--- src/rtl/bit_sync_dco.sv ---
// Digitally controlled oscillator for the receive bit-synchroniser DPLL.
// Divides clk_high down to the local bit clock and slips its phase on loop-filter requests.
module bit_sync_dco #(
   parameter int DIV   = 16,
   parameter int CNT_W = 4
) (
   input  logic             clk_high,
   input  logic             rst,
   input  logic             ahead_in,
   input  logic             behind_in,
   output logic             clk_local,
   output logic             bit_tick,
   output logic             adv_ack,
   output logic             ret_ack,
   output logic [CNT_W-1:0] phase
);

   localparam logic [CNT_W:0] DIV_W  = (CNT_W + 1)'(DIV);
   localparam logic [CNT_W:0] HALF_W = (CNT_W + 1)'(DIV / 2);

   // [0],[1] form the synchroniser; [2] is the edge-detect history.
   logic [2:0]       a_sync_q;
   logic [2:0]       b_sync_q;
   logic             pend_a_q, pend_a_d;
   logic             pend_b_q, pend_b_d;
   logic             corr_done_q, corr_done_d;
   logic [CNT_W-1:0] phase_q, phase_d;
   logic             clk_local_q, clk_local_d;
   logic             bit_tick_q, bit_tick_d;
   logic             adv_ack_q, adv_ack_d;
   logic             ret_ack_q, ret_ack_d;

   logic             rise_a;
   logic             rise_b;
   logic             clr_a;
   logic             clr_b;
   logic [1:0]       step;
   logic [CNT_W:0]   sum;
   logic [CNT_W:0]   phase_ext;

   assign rise_a = a_sync_q[1] & ~a_sync_q[2];
   assign rise_b = b_sync_q[1] & ~b_sync_q[2];

   always_comb begin
      step      = 2'd1;
      clr_a     = 1'b0;
      clr_b     = 1'b0;
      adv_ack_d = 1'b0;
      ret_ack_d = 1'b0;
      // Opposing requests cancel each other and consume no correction slot.
      if (pend_a_q && pend_b_q) begin
         clr_a = 1'b1;
         clr_b = 1'b1;
      end else if (pend_a_q && !corr_done_q) begin
         step      = 2'd2;
         clr_a     = 1'b1;
         adv_ack_d = 1'b1;
      end else if (pend_b_q && !corr_done_q) begin
         step      = 2'd0;
         clr_b     = 1'b1;
         ret_ack_d = 1'b1;
      end

      sum         = {1'b0, phase_q} + (CNT_W + 1)'(step);
      phase_ext   = (sum >= DIV_W) ? (sum - DIV_W) : sum;
      phase_d     = phase_ext[CNT_W-1:0];
      bit_tick_d  = (phase_d < phase_q);
      clk_local_d = (phase_ext >= HALF_W);

      // The wrap opens a new period, so it wins over a correction applied on the same edge.
      if (bit_tick_d) begin
         corr_done_d = 1'b0;
      end else begin
         corr_done_d = corr_done_q | adv_ack_d | ret_ack_d;
      end

      pend_a_d = (pend_a_q & ~clr_a) | rise_a;
      pend_b_d = (pend_b_q & ~clr_b) | rise_b;
   end

   always_ff @(posedge clk_high or posedge rst) begin
      if (rst) begin
         a_sync_q    <= '0;
         b_sync_q    <= '0;
         pend_a_q    <= 1'b0;
         pend_b_q    <= 1'b0;
         corr_done_q <= 1'b0;
         phase_q     <= '0;
         clk_local_q <= 1'b0;
         bit_tick_q  <= 1'b0;
         adv_ack_q   <= 1'b0;
         ret_ack_q   <= 1'b0;
      end else begin
         a_sync_q    <= {a_sync_q[1:0], ahead_in};
         b_sync_q    <= {b_sync_q[1:0], behind_in};
         pend_a_q    <= pend_a_d;
         pend_b_q    <= pend_b_d;
         corr_done_q <= corr_done_d;
         phase_q     <= phase_d;
         clk_local_q <= clk_local_d;
         bit_tick_q  <= bit_tick_d;
         adv_ack_q   <= adv_ack_d;
         ret_ack_q   <= ret_ack_d;
      end
   end

   assign clk_local = clk_local_q;
   assign bit_tick  = bit_tick_q;
   assign adv_ack   = adv_ack_q;
   assign ret_ack   = ret_ack_q;
   assign phase     = phase_q;

endmodule

--- config.mk ---
export PLATFORM = ihp-sg13g2
export DESIGN_NAME = bit_sync_dco
export DESIGN_NICKNAME = d
export VERILOG_FILES = /design/src/rtl/bit_sync_dco.sv
export SDC_FILE = /design/constraint.sdc
export NUM_CORES = 1
export LEC_CHECK = 0
export BUFFER_PORTS_ARGS = -buffer_cell sg13g2_buf_2
export CAP_MARGIN = 10
export CELL_PAD_IN_SITES_DETAIL_PLACEMENT = 1
export CELL_PAD_IN_SITES_GLOBAL_PLACEMENT = 2
export CORE_AREA = 30 30 93 96
export CTS_BUF_LIST = sg13g2_buf_4 sg13g2_buf_8
export DETAILED_ROUTE_END_ITERATION = 6
export DIE_AREA = 0 0 123 126
export GPL_TIMING_DRIVEN = 0
export HOLD_SLACK_MARGIN = 0.06
export PLACE_DENSITY_LB_ADDON = 0.1
export SLEW_MARGIN = 20
export SYNTH_ARGS = -nofsm -noshare
export SYNTH_HDL_FRONTEND = slang
export SYNTH_SLANG_ARGS = --single-unit
--- constraint.sdc ---
create_clock -name clk_high -period 1 [get_ports clk_high]
set_input_delay 0.3 -clock clk_high [delete_from_list [all_inputs] [get_ports clk_high]]
set_output_delay 0.3 -clock clk_high [all_outputs]
set_load 0.005 [all_outputs]
; ---- Yosys cells after proc, flatten, opt, wreduce, memory -nomap -nowiden
; Cells that the tools add are included.
[op_classes]
add_sub_neg = 2
n_eq_ne = 0
mux = 12
n_reduce_logical = 4
order_cmp = 3
div_mod_pow = 0
n_shift = 0
bitwise_logic = 12
multipliers = 0
[op_table]
columns = operator, count
row1 = $mux W1, 9
row2 = $add A4 B2 Y5, 1
row3 = $ge A5 B4 Y1 const B, 1
row4 = $ge A5 B5 Y1 const B, 1
row5 = $mux W5, 1
row6 = $sub A5 B5 Y5 const B, 1
row7 = $and A1 B1 Y1, 4
row8 = $lt A4 B4 Y1, 1
row9 = $mux W2, 2
row10 = $not A1 Y1, 4
row11 = $or A1 B1 Y1, 4
row12 = $logic_and A1 B1 Y1, 3
row13 = $logic_not A1 Y1, 1
[word_totals]
reg_bits = 17
latchBits = 0
elab_cells = 43
n_memories = 0
ramBits = 0
output_inout_bits = 8
rom_bits = 0
inputBits = 4

; ---- Depth between registers and ports, before layout
; Gate-level depths: netlist (run 1).
[logic_depth]
ltp_word = 10
mapped_depth = 4

; ---- Worst setup path after synthesis (run 1)
; Ideal clock, no wire load.
[synth_path]
kind = reg2reg
start = register corr_done_q
end = register clk_local_q, in the netlist clk_local
arrival_time_ps = 671
required_ps = 876
path_slack_ps = 206
stages_incl_launch_ff = 5
path_buffers = 0
path_cell_list = dfrbpq_1 > nand2b_1 > a22oi_1 > and3_2 > xor2_1
[synth_between]
elab_chain_cells = 9
elab_cells_between_ends = 11
[synth_rtl]
columns = element, line
row1 = start: declaration, 26  ; logic corr_done_q, corr_done_d;
row2 = start signal: assignment, 98  ; corr_done_q <= corr_done_d;
row3 = $logic_not A1 Y1 *, "54, 58"
row4 = $logic_and A1 B1 Y1, 58  ; end else if (pend_b_q && !corr_done_q) begin
row5 = $mux W1, 58
row6 = $mux W2 *, 54  ; end else if (pend_a_q && !corr_done_q) begin
row7 = $mux W2 *, 51  ; if (pend_a_q && pend_b_q) begin
row8 = $add A4 B2 Y5 *, 64  ; sum = {1'b0, phase_q} + (CNT_W + 1)'(step);
row9 = $sub A5 B5 Y5 or $ge A5 B5 Y1 (tied branches), 65  ; phase_ext = (sum >= DIV_W) ? (sum - DIV_W) : sum;
row10 = $mux W5 *, 65
row11 = $ge A5 B4 Y1 *, 68  ; clk_local_d = (phase_ext >= HALF_W);
row12 = net clk_local_d, 28  ; logic clk_local_q, clk_local_d;
row13 = end signal: assignment, 100  ; clk_local_q <= clk_local_d;
row14 = end: declaration, 28
; The timed path passes the listed nets; every way through them passes the cells marked *.

; ---- Worst setup path after layout (run 1)
; Same ends and word-level chain as after synthesis.

==> results_dict.tcl, run 1 <==
set metrics [dict create \
    arrival_ns 0.98 \
    status "completed" \
    cpMaxStageDelayCell "dfrbpq_1" \
    cts-root-buf "buf_4" \
    diodes 0 \
    synth_compound_area_share_pct 5.10 \
    placed_area_mm2 0.00114 \
    nNetsFinal 67 \
    grt.metal3_usage_pct 3.13 \
    dr_total_vias 331 \
    required_ns 1.06 \
    cp_num_buf_inv 0 \
    grt_max_degree 9 \
    synthXorXnorAreaFrac_pct 5.64 \
    syn_avg_cell_area_um2 23.9 \
    htree_levels 2 \
    drt_iter0_markers 7 \
    fin_util_pct 30.3 \
    leakagePower_nw 175 \
    fin_area_mm2 0.00122 \
    start_util_pct 25.7 \
    setup_viol 0 \
    ctsHoldBuffers 0 \
    max-cap-violations 0 \
    cp_cell_sequence "nand2b_1 -> a22oi_1 -> and3_2 -> xor2_1" \
    grt_usage_pct 1.63 \
    ant_nets 0 \
    die_y_um 126 \
    worst_pin_slew_ns 0.227 \
    grt_pass1_vias 375 \
    die-area_mm2 0.0155 \
    syn_area_mm2 0.00103 \
    gp_congestion 0.483 \
    skew_ns 0.00184 \
    syn_inst 43 \
    fmax_mhz 1090 \
    crit_family "simple AND/OR/NAND/NOR gates" \
    ys_ff_latch 16 \
    coreArea_mm2 0.00401 \
    clk_pin_slew_ns 0.04 \
    taps 0 \
    rsz0062_at_grt "no" \
    cts_resized 0 \
    top_usage_layer "Metal2" \
    fill_cells 285 \
    worstPathMaxFanout 6 \
    synth.distinct_cells 13 \
    clk_latency_ns 0.18 \
    use_metal2_pct 3.41 \
    fanout_violations 0 \
    grt_pass1_wl_mm 2.48 \
    vias_per_cell 5.43 \
    postCtsSetupRepairBufs 0 \
    synth_comb_area_leader "simple AND/OR/NAND/NOR gates" \
    clk_path_buf_depth 2 \
    drc_errors 0 \
    firstDrtPassIters 3 \
    cts_tree "built" \
    num_rows 17 \
    cts_num_sinks 16 \
    synth_warnings 1 \
    setup.worst_path.start_class "register" \
    cts_inserted_buffers 5 \
    finalCriticalPeriod_ns 0.921 \
    power_density_mw_per_mm2 1460 \
    yosysSeqAreaShare_pct 76.2 \
    wl_per_cell_um 27.3 \
    syn_nets 47 \
    drive_gt1_share_pct 27.9 \
    grt_use_metal4_pct 0 \
    slowest_delay_ns 0.22 \
    hpwl_mm 1.31 \
    hold_viol 0 \
    drv_slew 0 \
    antenna_found_initial 0 \
    io_pins 12 \
    syn_to_final_growth_pct 18.2 \
    totalWireLength_mm 1.67 \
    overflow 0 \
    die_w_um 123 \
    crit_type "register to register" \
    slew_headroom_pct 90.9 \
    muxShareOfSynthArea_pct 0 \
    fin_crit_sh_pct 92.1 \
    peakVddDrop_mv 3.05 \
    hp-class "register to register" \
    portBuffers 11 \
    endpoint_kind "register" \
    synthSimpleGateAreaFrac_pct 8.64 \
]
## state kept, by name, indices dropped and copies added, names as in the netlist
signal / flops
ret_ack: 1
adv_ack: 1
phase: 3
clk_local: 1
bit_tick: 1
pend_b_q: 1
corr_done_q: 1
b_sync_q: 3
pend_a_q: 1
a_sync_q: 3
## final cells by class
cell class	instances	area, um^2	area share, %
Buffer	1	7.26	0.597
Clock buffer	5	72.6	5.97
Inverter	7	38.1	3.13
Multi-Input combinational cell	19	200	16.4
Sequential cell	16	784	64.5
Timing Repair Buffer	13	114	9.40
## where the power goes
part | total [mW] | internal (mW) | switching (mW)
Combinational | 0.306 | 0.168 | 0.139
Clock | 0.323 | 0.183 | 0.140
Sequential | 1.15 | 1.06 | 0.0824
## cell usage after synthesis, drive strengths merged
cell,n,share of area (%)
nand2b,1,0.88
nand2,1,0.71
nor2,2,1.4
and3,1,1.2
xor2,2,2.8
and2,3,2.6
xnor2,2,2.8
inv,7,3.7
nor2b,2,1.8
a22oi,4,4.2
dfrbpq,16,76
o21ai,1,0.88
buf,1,0.71
## metrics by stage
| stage | hold WS, ns | worst slack [ns] | std cells | setup TNS [ns] | total power, mW |
|---|---|---|---|---|---|
| CTS | 0.193 | 0.0707 | 61 | 0 | 1.80 |
| global route | 0.192 | 0.00661 | 61 | 0 | 1.86 |
| finish | 0.192 | 0.0789 | 61 | 0 | 1.77 |
| detailed placement | 0.185 | -0.0899 | 56 | -0.711 | 1.47 |
| floorplan | 0.184 | 0.206 | 43 | 0 | 1.31 |
| global placement | 0.187 | 0.0917 | 54 | 0 | 1.46 |
## worst reg2reg max path, delay by kind of cell, from the launching register on
family | cells | stage delay, ns
XOR/XNOR | 1 | 0.10
AND/OR/NAND/NOR | 2 | 0.31
AO/OA/AOI/OAI | 1 | 0.17
flip-flops | 1 | 0.22
## per-layer routing
layer	wire length [um]	share of wire, %
Metal2	863	52
Metal3	803	48
Metal4	0	0
Metal5	0	0
## path summary, 6_finish.rpt
kind / from / end / slack [ns] / cells past startpoint
max in group asynchronous: rst / a_sync_q[0]$_DFF_PP0_ / 0.11 / 4
hold / removal: b_sync_q[0]$_DFF_PP0_ / b_sync_q[1]$_DFF_PP0_ / 0.19 / 0
setup / recovery: corr_done_q$_DFF_PP0_ / clk_local$_DFF_PP0_ / 0.08 / 4
hold reg to reg: b_sync_q[0]$_DFF_PP0_ / b_sync_q[1]$_DFF_PP0_ / 0.19 / 0
setup reg to reg: corr_done_q$_DFF_PP0_ / clk_local$_DFF_PP0_ / 0.08 / 4
min in group asynchronous: rst / ret_ack$_DFF_PP0_ / 0.34 / 2
## layout by cell type, fill, tap and decap left out, drive strengths merged
cell / netlist / routed
a22oi: 4 / 4
nor2b: 2 / 2
inv: 7 / 7
o21ai: 1 / 1
dfrbpq: 16 / 16
and2: 3 / 3
nor2: 2 / 2
nand2: 1 / 1
nand2b: 1 / 1
and3: 1 / 1
xor2: 2 / 2
buf: 1 / 19
xnor2: 2 / 2
## cell families (layout without fill, tap and decap cells)
| logic type | Yosys count | after routing |
|---|---|---|
| AO/OA/AOI/OAI | 5 | 5 |
| AND/OR/NAND/NOR | 10 | 10 |
| flip-flops | 16 | 16 |
| buffers and inverters | 8 | 26 |
| XOR/XNOR | 4 | 4 |
Power figures use the tool's default switching activity.
==> run 2: changes to the inputs <==
CTS_BUF_LIST = sg13g2_buf_16   (was sg13g2_buf_4 sg13g2_buf_8)
==> results_dict.tcl, run 2 (same netlist as run 1, synthesis figures left out) <==
set metrics [dict create \
    status "completed" \
    syn_to_final_growth_pct 33.3 \
    crit_type "register to register" \
    diodes 0 \
    drt_iter0_markers 8 \
    nNetsFinal 67 \
    hpwl_mm 1.31 \
    power_density_mw_per_mm2 1750 \
    wl_per_cell_um 27.6 \
    fmax_mhz 1090 \
    drc_errors 0 \
    p_int_mw 1.96 \
    rr_worst_depth 4 \
    clk_latency_ns 0.13 \
    min_to "b_sync_q[1]$_DFF_PP0_" \
    firstDrtPassIters 2 \
    min_path_cells 0 \
    wl_metal4_um 0 \
    setup.worst_path.start_class "register" \
    place_inst 56 \
    coreArea_mm2 0.00401 \
    cts_inserted_buffers 5 \
    placed_area_mm2 0.00114 \
    start_util_pct 25.7 \
    ant_nets 0 \
    finalCriticalPeriod_ns 0.918 \
    hold_viol 0 \
    vias_per_cell 5.44 \
    antenna_found_initial 0 \
    layout.cells.most_common_list "dfrbpq_1, buf_2, inv_1, buf_16, a22oi_1" \
    rsz0062_at_grt "no" \
    leakagePower_nw 170 \
    r2r_start "corr_done_q$_DFF_PP0_" \
    io_pins 12 \
    endpoint_kind "register" \
    peakVddDrop_mv 4.28 \
    drive_gt1_share_pct 29.5 \
    grt_pass1_wl_mm 2.48 \
    metal2_length_um 893 \
    taps 0 \
    p_clk_share_pct 39.3 \
    clk_pin_slew_ns 0.02 \
    die-area_mm2 0.0155 \
    multi_input_area_um2 200 \
    r2r-end "clk_local$_DFF_PP0_" \
    power_mw 2.40 \
    swShare_pct 18.4 \
    fin_crit_sh_pct 91.8 \
    max-cap-violations 0 \
    regArea_um2 784 \
    pwr-share-comb_pct 12.7 \
    grt_usage_pct 1.67 \
    cts_tree "built" \
    slew_headroom_pct 91.6 \
    totalWireLength_mm 1.68 \
    portBuffers 11 \
    arrival_ns 0.92 \
    clk_path_buf_depth 2 \
    holdCritStartpoint "b_sync_q[0]$_DFF_PP0_" \
    stdcell_count 61 \
    grt_max_degree 9 \
    required_ns 1.01 \
    worstPathMaxFanout 6 \
    fanout_violations 0 \
    dr_total_vias 332 \
    fin_area_mm2 0.00137 \
    setup_viol 0 \
    r2r_setup_slack_ns 0.08 \
    cts_num_sinks 16 \
    skew_ns 0.000646 \
    power.share.sequential_pct 47.9 \
    grt_pass1_vias 367 \
    num_rows 17 \
    worst_pin_slew_ns 0.210 \
    gp_congestion 0.483 \
    fill_cells 272 \
    overflow 0 \
    htree_levels 2 \
    postCtsSetupRepairBufs 0 \
    hp-class "register to register" \
    p_sw_mw 0.440 \
    dr_wl_metal3_um 790 \
    final_common_cell "dfrbpq_1" \
    die_y_um 126 \
    cts-root-buf "buf_16" \
    drv_slew 0 \
    die_w_um 123 \
]
-- run 2: cell count changes in the layout (fill, tap and decap cells not counted) --
cell    change
buf_2       +1
buf_16      +5
buf_4       -5
buf_1       -1
-- run 2: power by group through the flow --
stage          combinational (mW)  sequential, mW  clock [mW]
2_1_floorplan               0.174            1.14           0
3_3_place_gp                0.309            1.15           0
3_5_place_dp                0.317            1.16           0
4_1_cts                     0.320            1.15       0.959
5_1_grt                     0.345            1.17       0.976
6_report                    0.306            1.15       0.944
-- run 2: metal layers --
metal   global-route usage, %  share of wire, %  up-vias
Metal3                   2.93                47        0
Metal5                      0                 0        -
Metal1                      -                 -      188
Metal4                      0                 0        0
Metal2                   3.85                53      144
-- run 2: worst max path at each step --
stage                          start                   to
2_1_floorplan  corr_done_q$_DFF_PP0_  clk_local$_DFF_PP0_
3_3_place_gp                     rst   phase[0]$_DFF_PP0_
3_5_place_dp                     rst  clk_local$_DFF_PP0_
4_1_cts                          rst  clk_local$_DFF_PP0_
5_1_grt        corr_done_q$_DFF_PP0_  clk_local$_DFF_PP0_
6_report       corr_done_q$_DFF_PP0_  clk_local$_DFF_PP0_
-- run 2: cell type report --
| class | count | share of cell area (%) |
|---|---|---|
| Buffer | 1 | 0.529 |
| Clock buffer | 5 | 16.5 |
| Inverter | 7 | 2.78 |
| Multi-Input combinational cell | 19 | 14.6 |
| Sequential cell | 16 | 57.1 |
| Timing Repair Buffer | 13 | 8.47 |
-- run 2: per-stage QoR --
step           TNS (ns)  utilization, %  worst slack, ns  hold WS [ns]
6_report              0            34.2           0.0819         0.190
5_1_grt               0            34.2          0.00971         0.192
4_1_cts               0            34.2           0.0490         0.192
3_5_place_dp     -0.711            28.5          -0.0899         0.185
3_3_place_gp          0            28.1           0.0917         0.187
2_1_floorplan         0               -            0.206         0.184
-- run 2: repair_timing --
action / CTS / global route
endpoints found under the setup margin: 0 / 3
hold buffers: 0 / 0
resized for setup: 0 / 1
-- run 2: critical path, stage by stage, from the launching register on --
cell and delay, ns:
dfrbpq_1 0.21, nand2b_1 0.10, a22oi_1 0.17, and3_2 0.21, xor2_1 0.10
==> run 3: changes to the inputs <==
TNS_END_PERCENT = 20   (was unset)
clock period = 0.9 ns   (was 1 ns; I/O delays follow)
==> results_dict.tcl, run 3 (same netlist as run 1, synthesis figures left out) <==
set metrics [dict create \
    rsz0062_at_grt "no" \
    drv_slew 0 \
    fanout_violations 0 \
    wl_per_cell_um 27.4 \
    grt_max_degree 9 \
    fin_util_pct 34.5 \
    die_w_um 123 \
    die_y_um 126 \
    clk_pin_slew_ns 0.02 \
    pwr-share-comb_pct 13.4 \
    slew_headroom_pct 91.6 \
    status "completed" \
    cts_num_sinks 16 \
    worstPathMaxFanout 8 \
    crit_family "buffers and inverters" \
    setup.worst_path.start_class "input port" \
    regArea_um2 786 \
    grt_pass1_vias 373 \
    dr_wl_metal3_um 795 \
    cp_cell_sequence "buf_2 -> inv_1 -> buf_1 -> buf_2" \
    clk_latency_ns 0.13 \
    hpwl_mm 1.31 \
    required_ns 0.88 \
    p_clk_share_pct 39.0 \
    io_pins 12 \
    nNetsFinal 68 \
    setup_viol 0 \
    num_rows 17 \
    layout.cells.most_common_list "dfrbpq_1, buf_2, inv_1, buf_16, a22oi_1" \
    syn_to_final_growth_pct 34.4 \
    diodes 0 \
    multi_input_area_um2 200 \
    firstDrtPassIters 2 \
    crit_path_frequent_cell "buf_2" \
    cts_inserted_buffers 5 \
    cts_tree "built" \
    vias_per_cell 5.45 \
    ant_nets 0 \
    fill_cells 271 \
    top_layer_used "Metal3" \
    grt_pass1_wl_mm 2.51 \
    taps 0 \
    antenna_found_initial 0 \
    hold_viol 0 \
    hp-class "register to register" \
    overflow 0 \
    finalCriticalPeriod_ns 0.816 \
    fmax_mhz 1230 \
    endpoint_kind "async pin" \
    portBuffers 11 \
    drc_errors 0 \
    gp_congestion 0.483 \
    coreArea_mm2 0.00401 \
    fin_setup_tns_ns 0 \
    cp_num_buf_inv 4 \
    totalWireLength_mm 1.70 \
    fin_crit_sh_pct 90.6 \
    crit_type "input port to async pin" \
    die-area_mm2 0.0155 \
    max-cap-violations 0 \
    p_int_mw 2.20 \
    p_sw_mw 0.492 \
    power.share.sequential_pct 47.6 \
    worst_pin_slew_ns 0.211 \
    wl_metal4_um 0 \
    power_density_mw_per_mm2 1940 \
    grt_usage_pct 1.68 \
    power_mw 2.69 \
    peakVddDrop_mv 5.57 \
    skew_ns 0.000579 \
    cts-root-buf "buf_16" \
    clk_path_buf_depth 2 \
    final_common_cell "dfrbpq_1" \
    swShare_pct 18.3 \
    cpMaxStageDelayCell "buf_1" \
    leakagePower_nw 170 \
    slowest_delay_ns 0.21 \
    arrival_ns 0.79 \
    drt_iter0_markers 10 \
    drive_gt1_share_pct 32.3 \
    worst_hold_slack_ns 0.190 \
    dr_total_vias 338 \
    htree_levels 2 \
    start_util_pct 25.7 \
    metal2_length_um 901 \
]
-- run 3: cell count changes in the layout (fill, tap and decap cells not counted) --
cell / delta
buf_2: +1
dfrbpq_1: -1
dfrbpq_2: +1
-- run 3: layer usage --
layer | GRT usage, % | vias to the layer above
Metal1 | - | 192
Metal2 | 3.91 | 146
Metal3 | 2.93 | 0
Metal5 | 0 | -
Metal4 | 0 | 0
-- run 3: power by group through the flow --
| stage | clock (mW) | combinational, mW | sequential, mW |
|---|---|---|---|
| 2_1_floorplan | 0 | 0.193 | 1.27 |
| 3_3_place_gp | 0 | 0.344 | 1.28 |
| 3_5_place_dp | 0 | 0.352 | 1.29 |
| 4_1_cts | 1.07 | 0.368 | 1.28 |
| 5_1_grt | 1.08 | 0.407 | 1.30 |
| 6_report | 1.05 | 0.360 | 1.28 |
-- run 3: final cells by class --
type                       count  area share (%)
buffer                         1           0.525
inverter                       7            2.76
sequential                    16            56.8
clock buffer                   5            16.4
timing repair buffer          14            9.06
multi-input combinational     19            14.4
-- run 3: path summary, 6_finish.rpt --
path | start | end | slack [ns] | cells past startpoint
worst min-delay path | b_sync_q[0]$_DFF_PP0_ | b_sync_q[1]$_DFF_PP0_ | 0.19 | 0
min in group asynchronous | rst | ret_ack$_DFF_PP0_ | 0.36 | 2
worst max register to register | corr_done_q$_DFF_PP0_ | clk_local$_DFF_PP0_ | 0.09 | 4
max in group clk_high | corr_done_q$_DFF_PP0_ | clk_local$_DFF_PP0_ | 0.09 | 4
worst max-delay path | rst | phase[2]$_DFF_PP0_ | 0.08 | 4
worst min register to register | b_sync_q[0]$_DFF_PP0_ | b_sync_q[1]$_DFF_PP0_ | 0.19 | 0
-- run 3: metrics by stage --
stage,instances,worst slack [ns],instance area [um^2]
finish,62,0.0844,1380
global route,62,0.0107,1380
CTS,62,0.0456,1380
detailed placement,56,-0.160,1140
global placement,54,0.00281,1130
floorplan,43,0.106,1030
-- run 3: repair_timing --
item,in CTS,in global routing
endpoints found under the setup margin,10,3
hold buffers,0,0
setup buffers,1,0
resized for setup,1,2
pin swaps,1,2
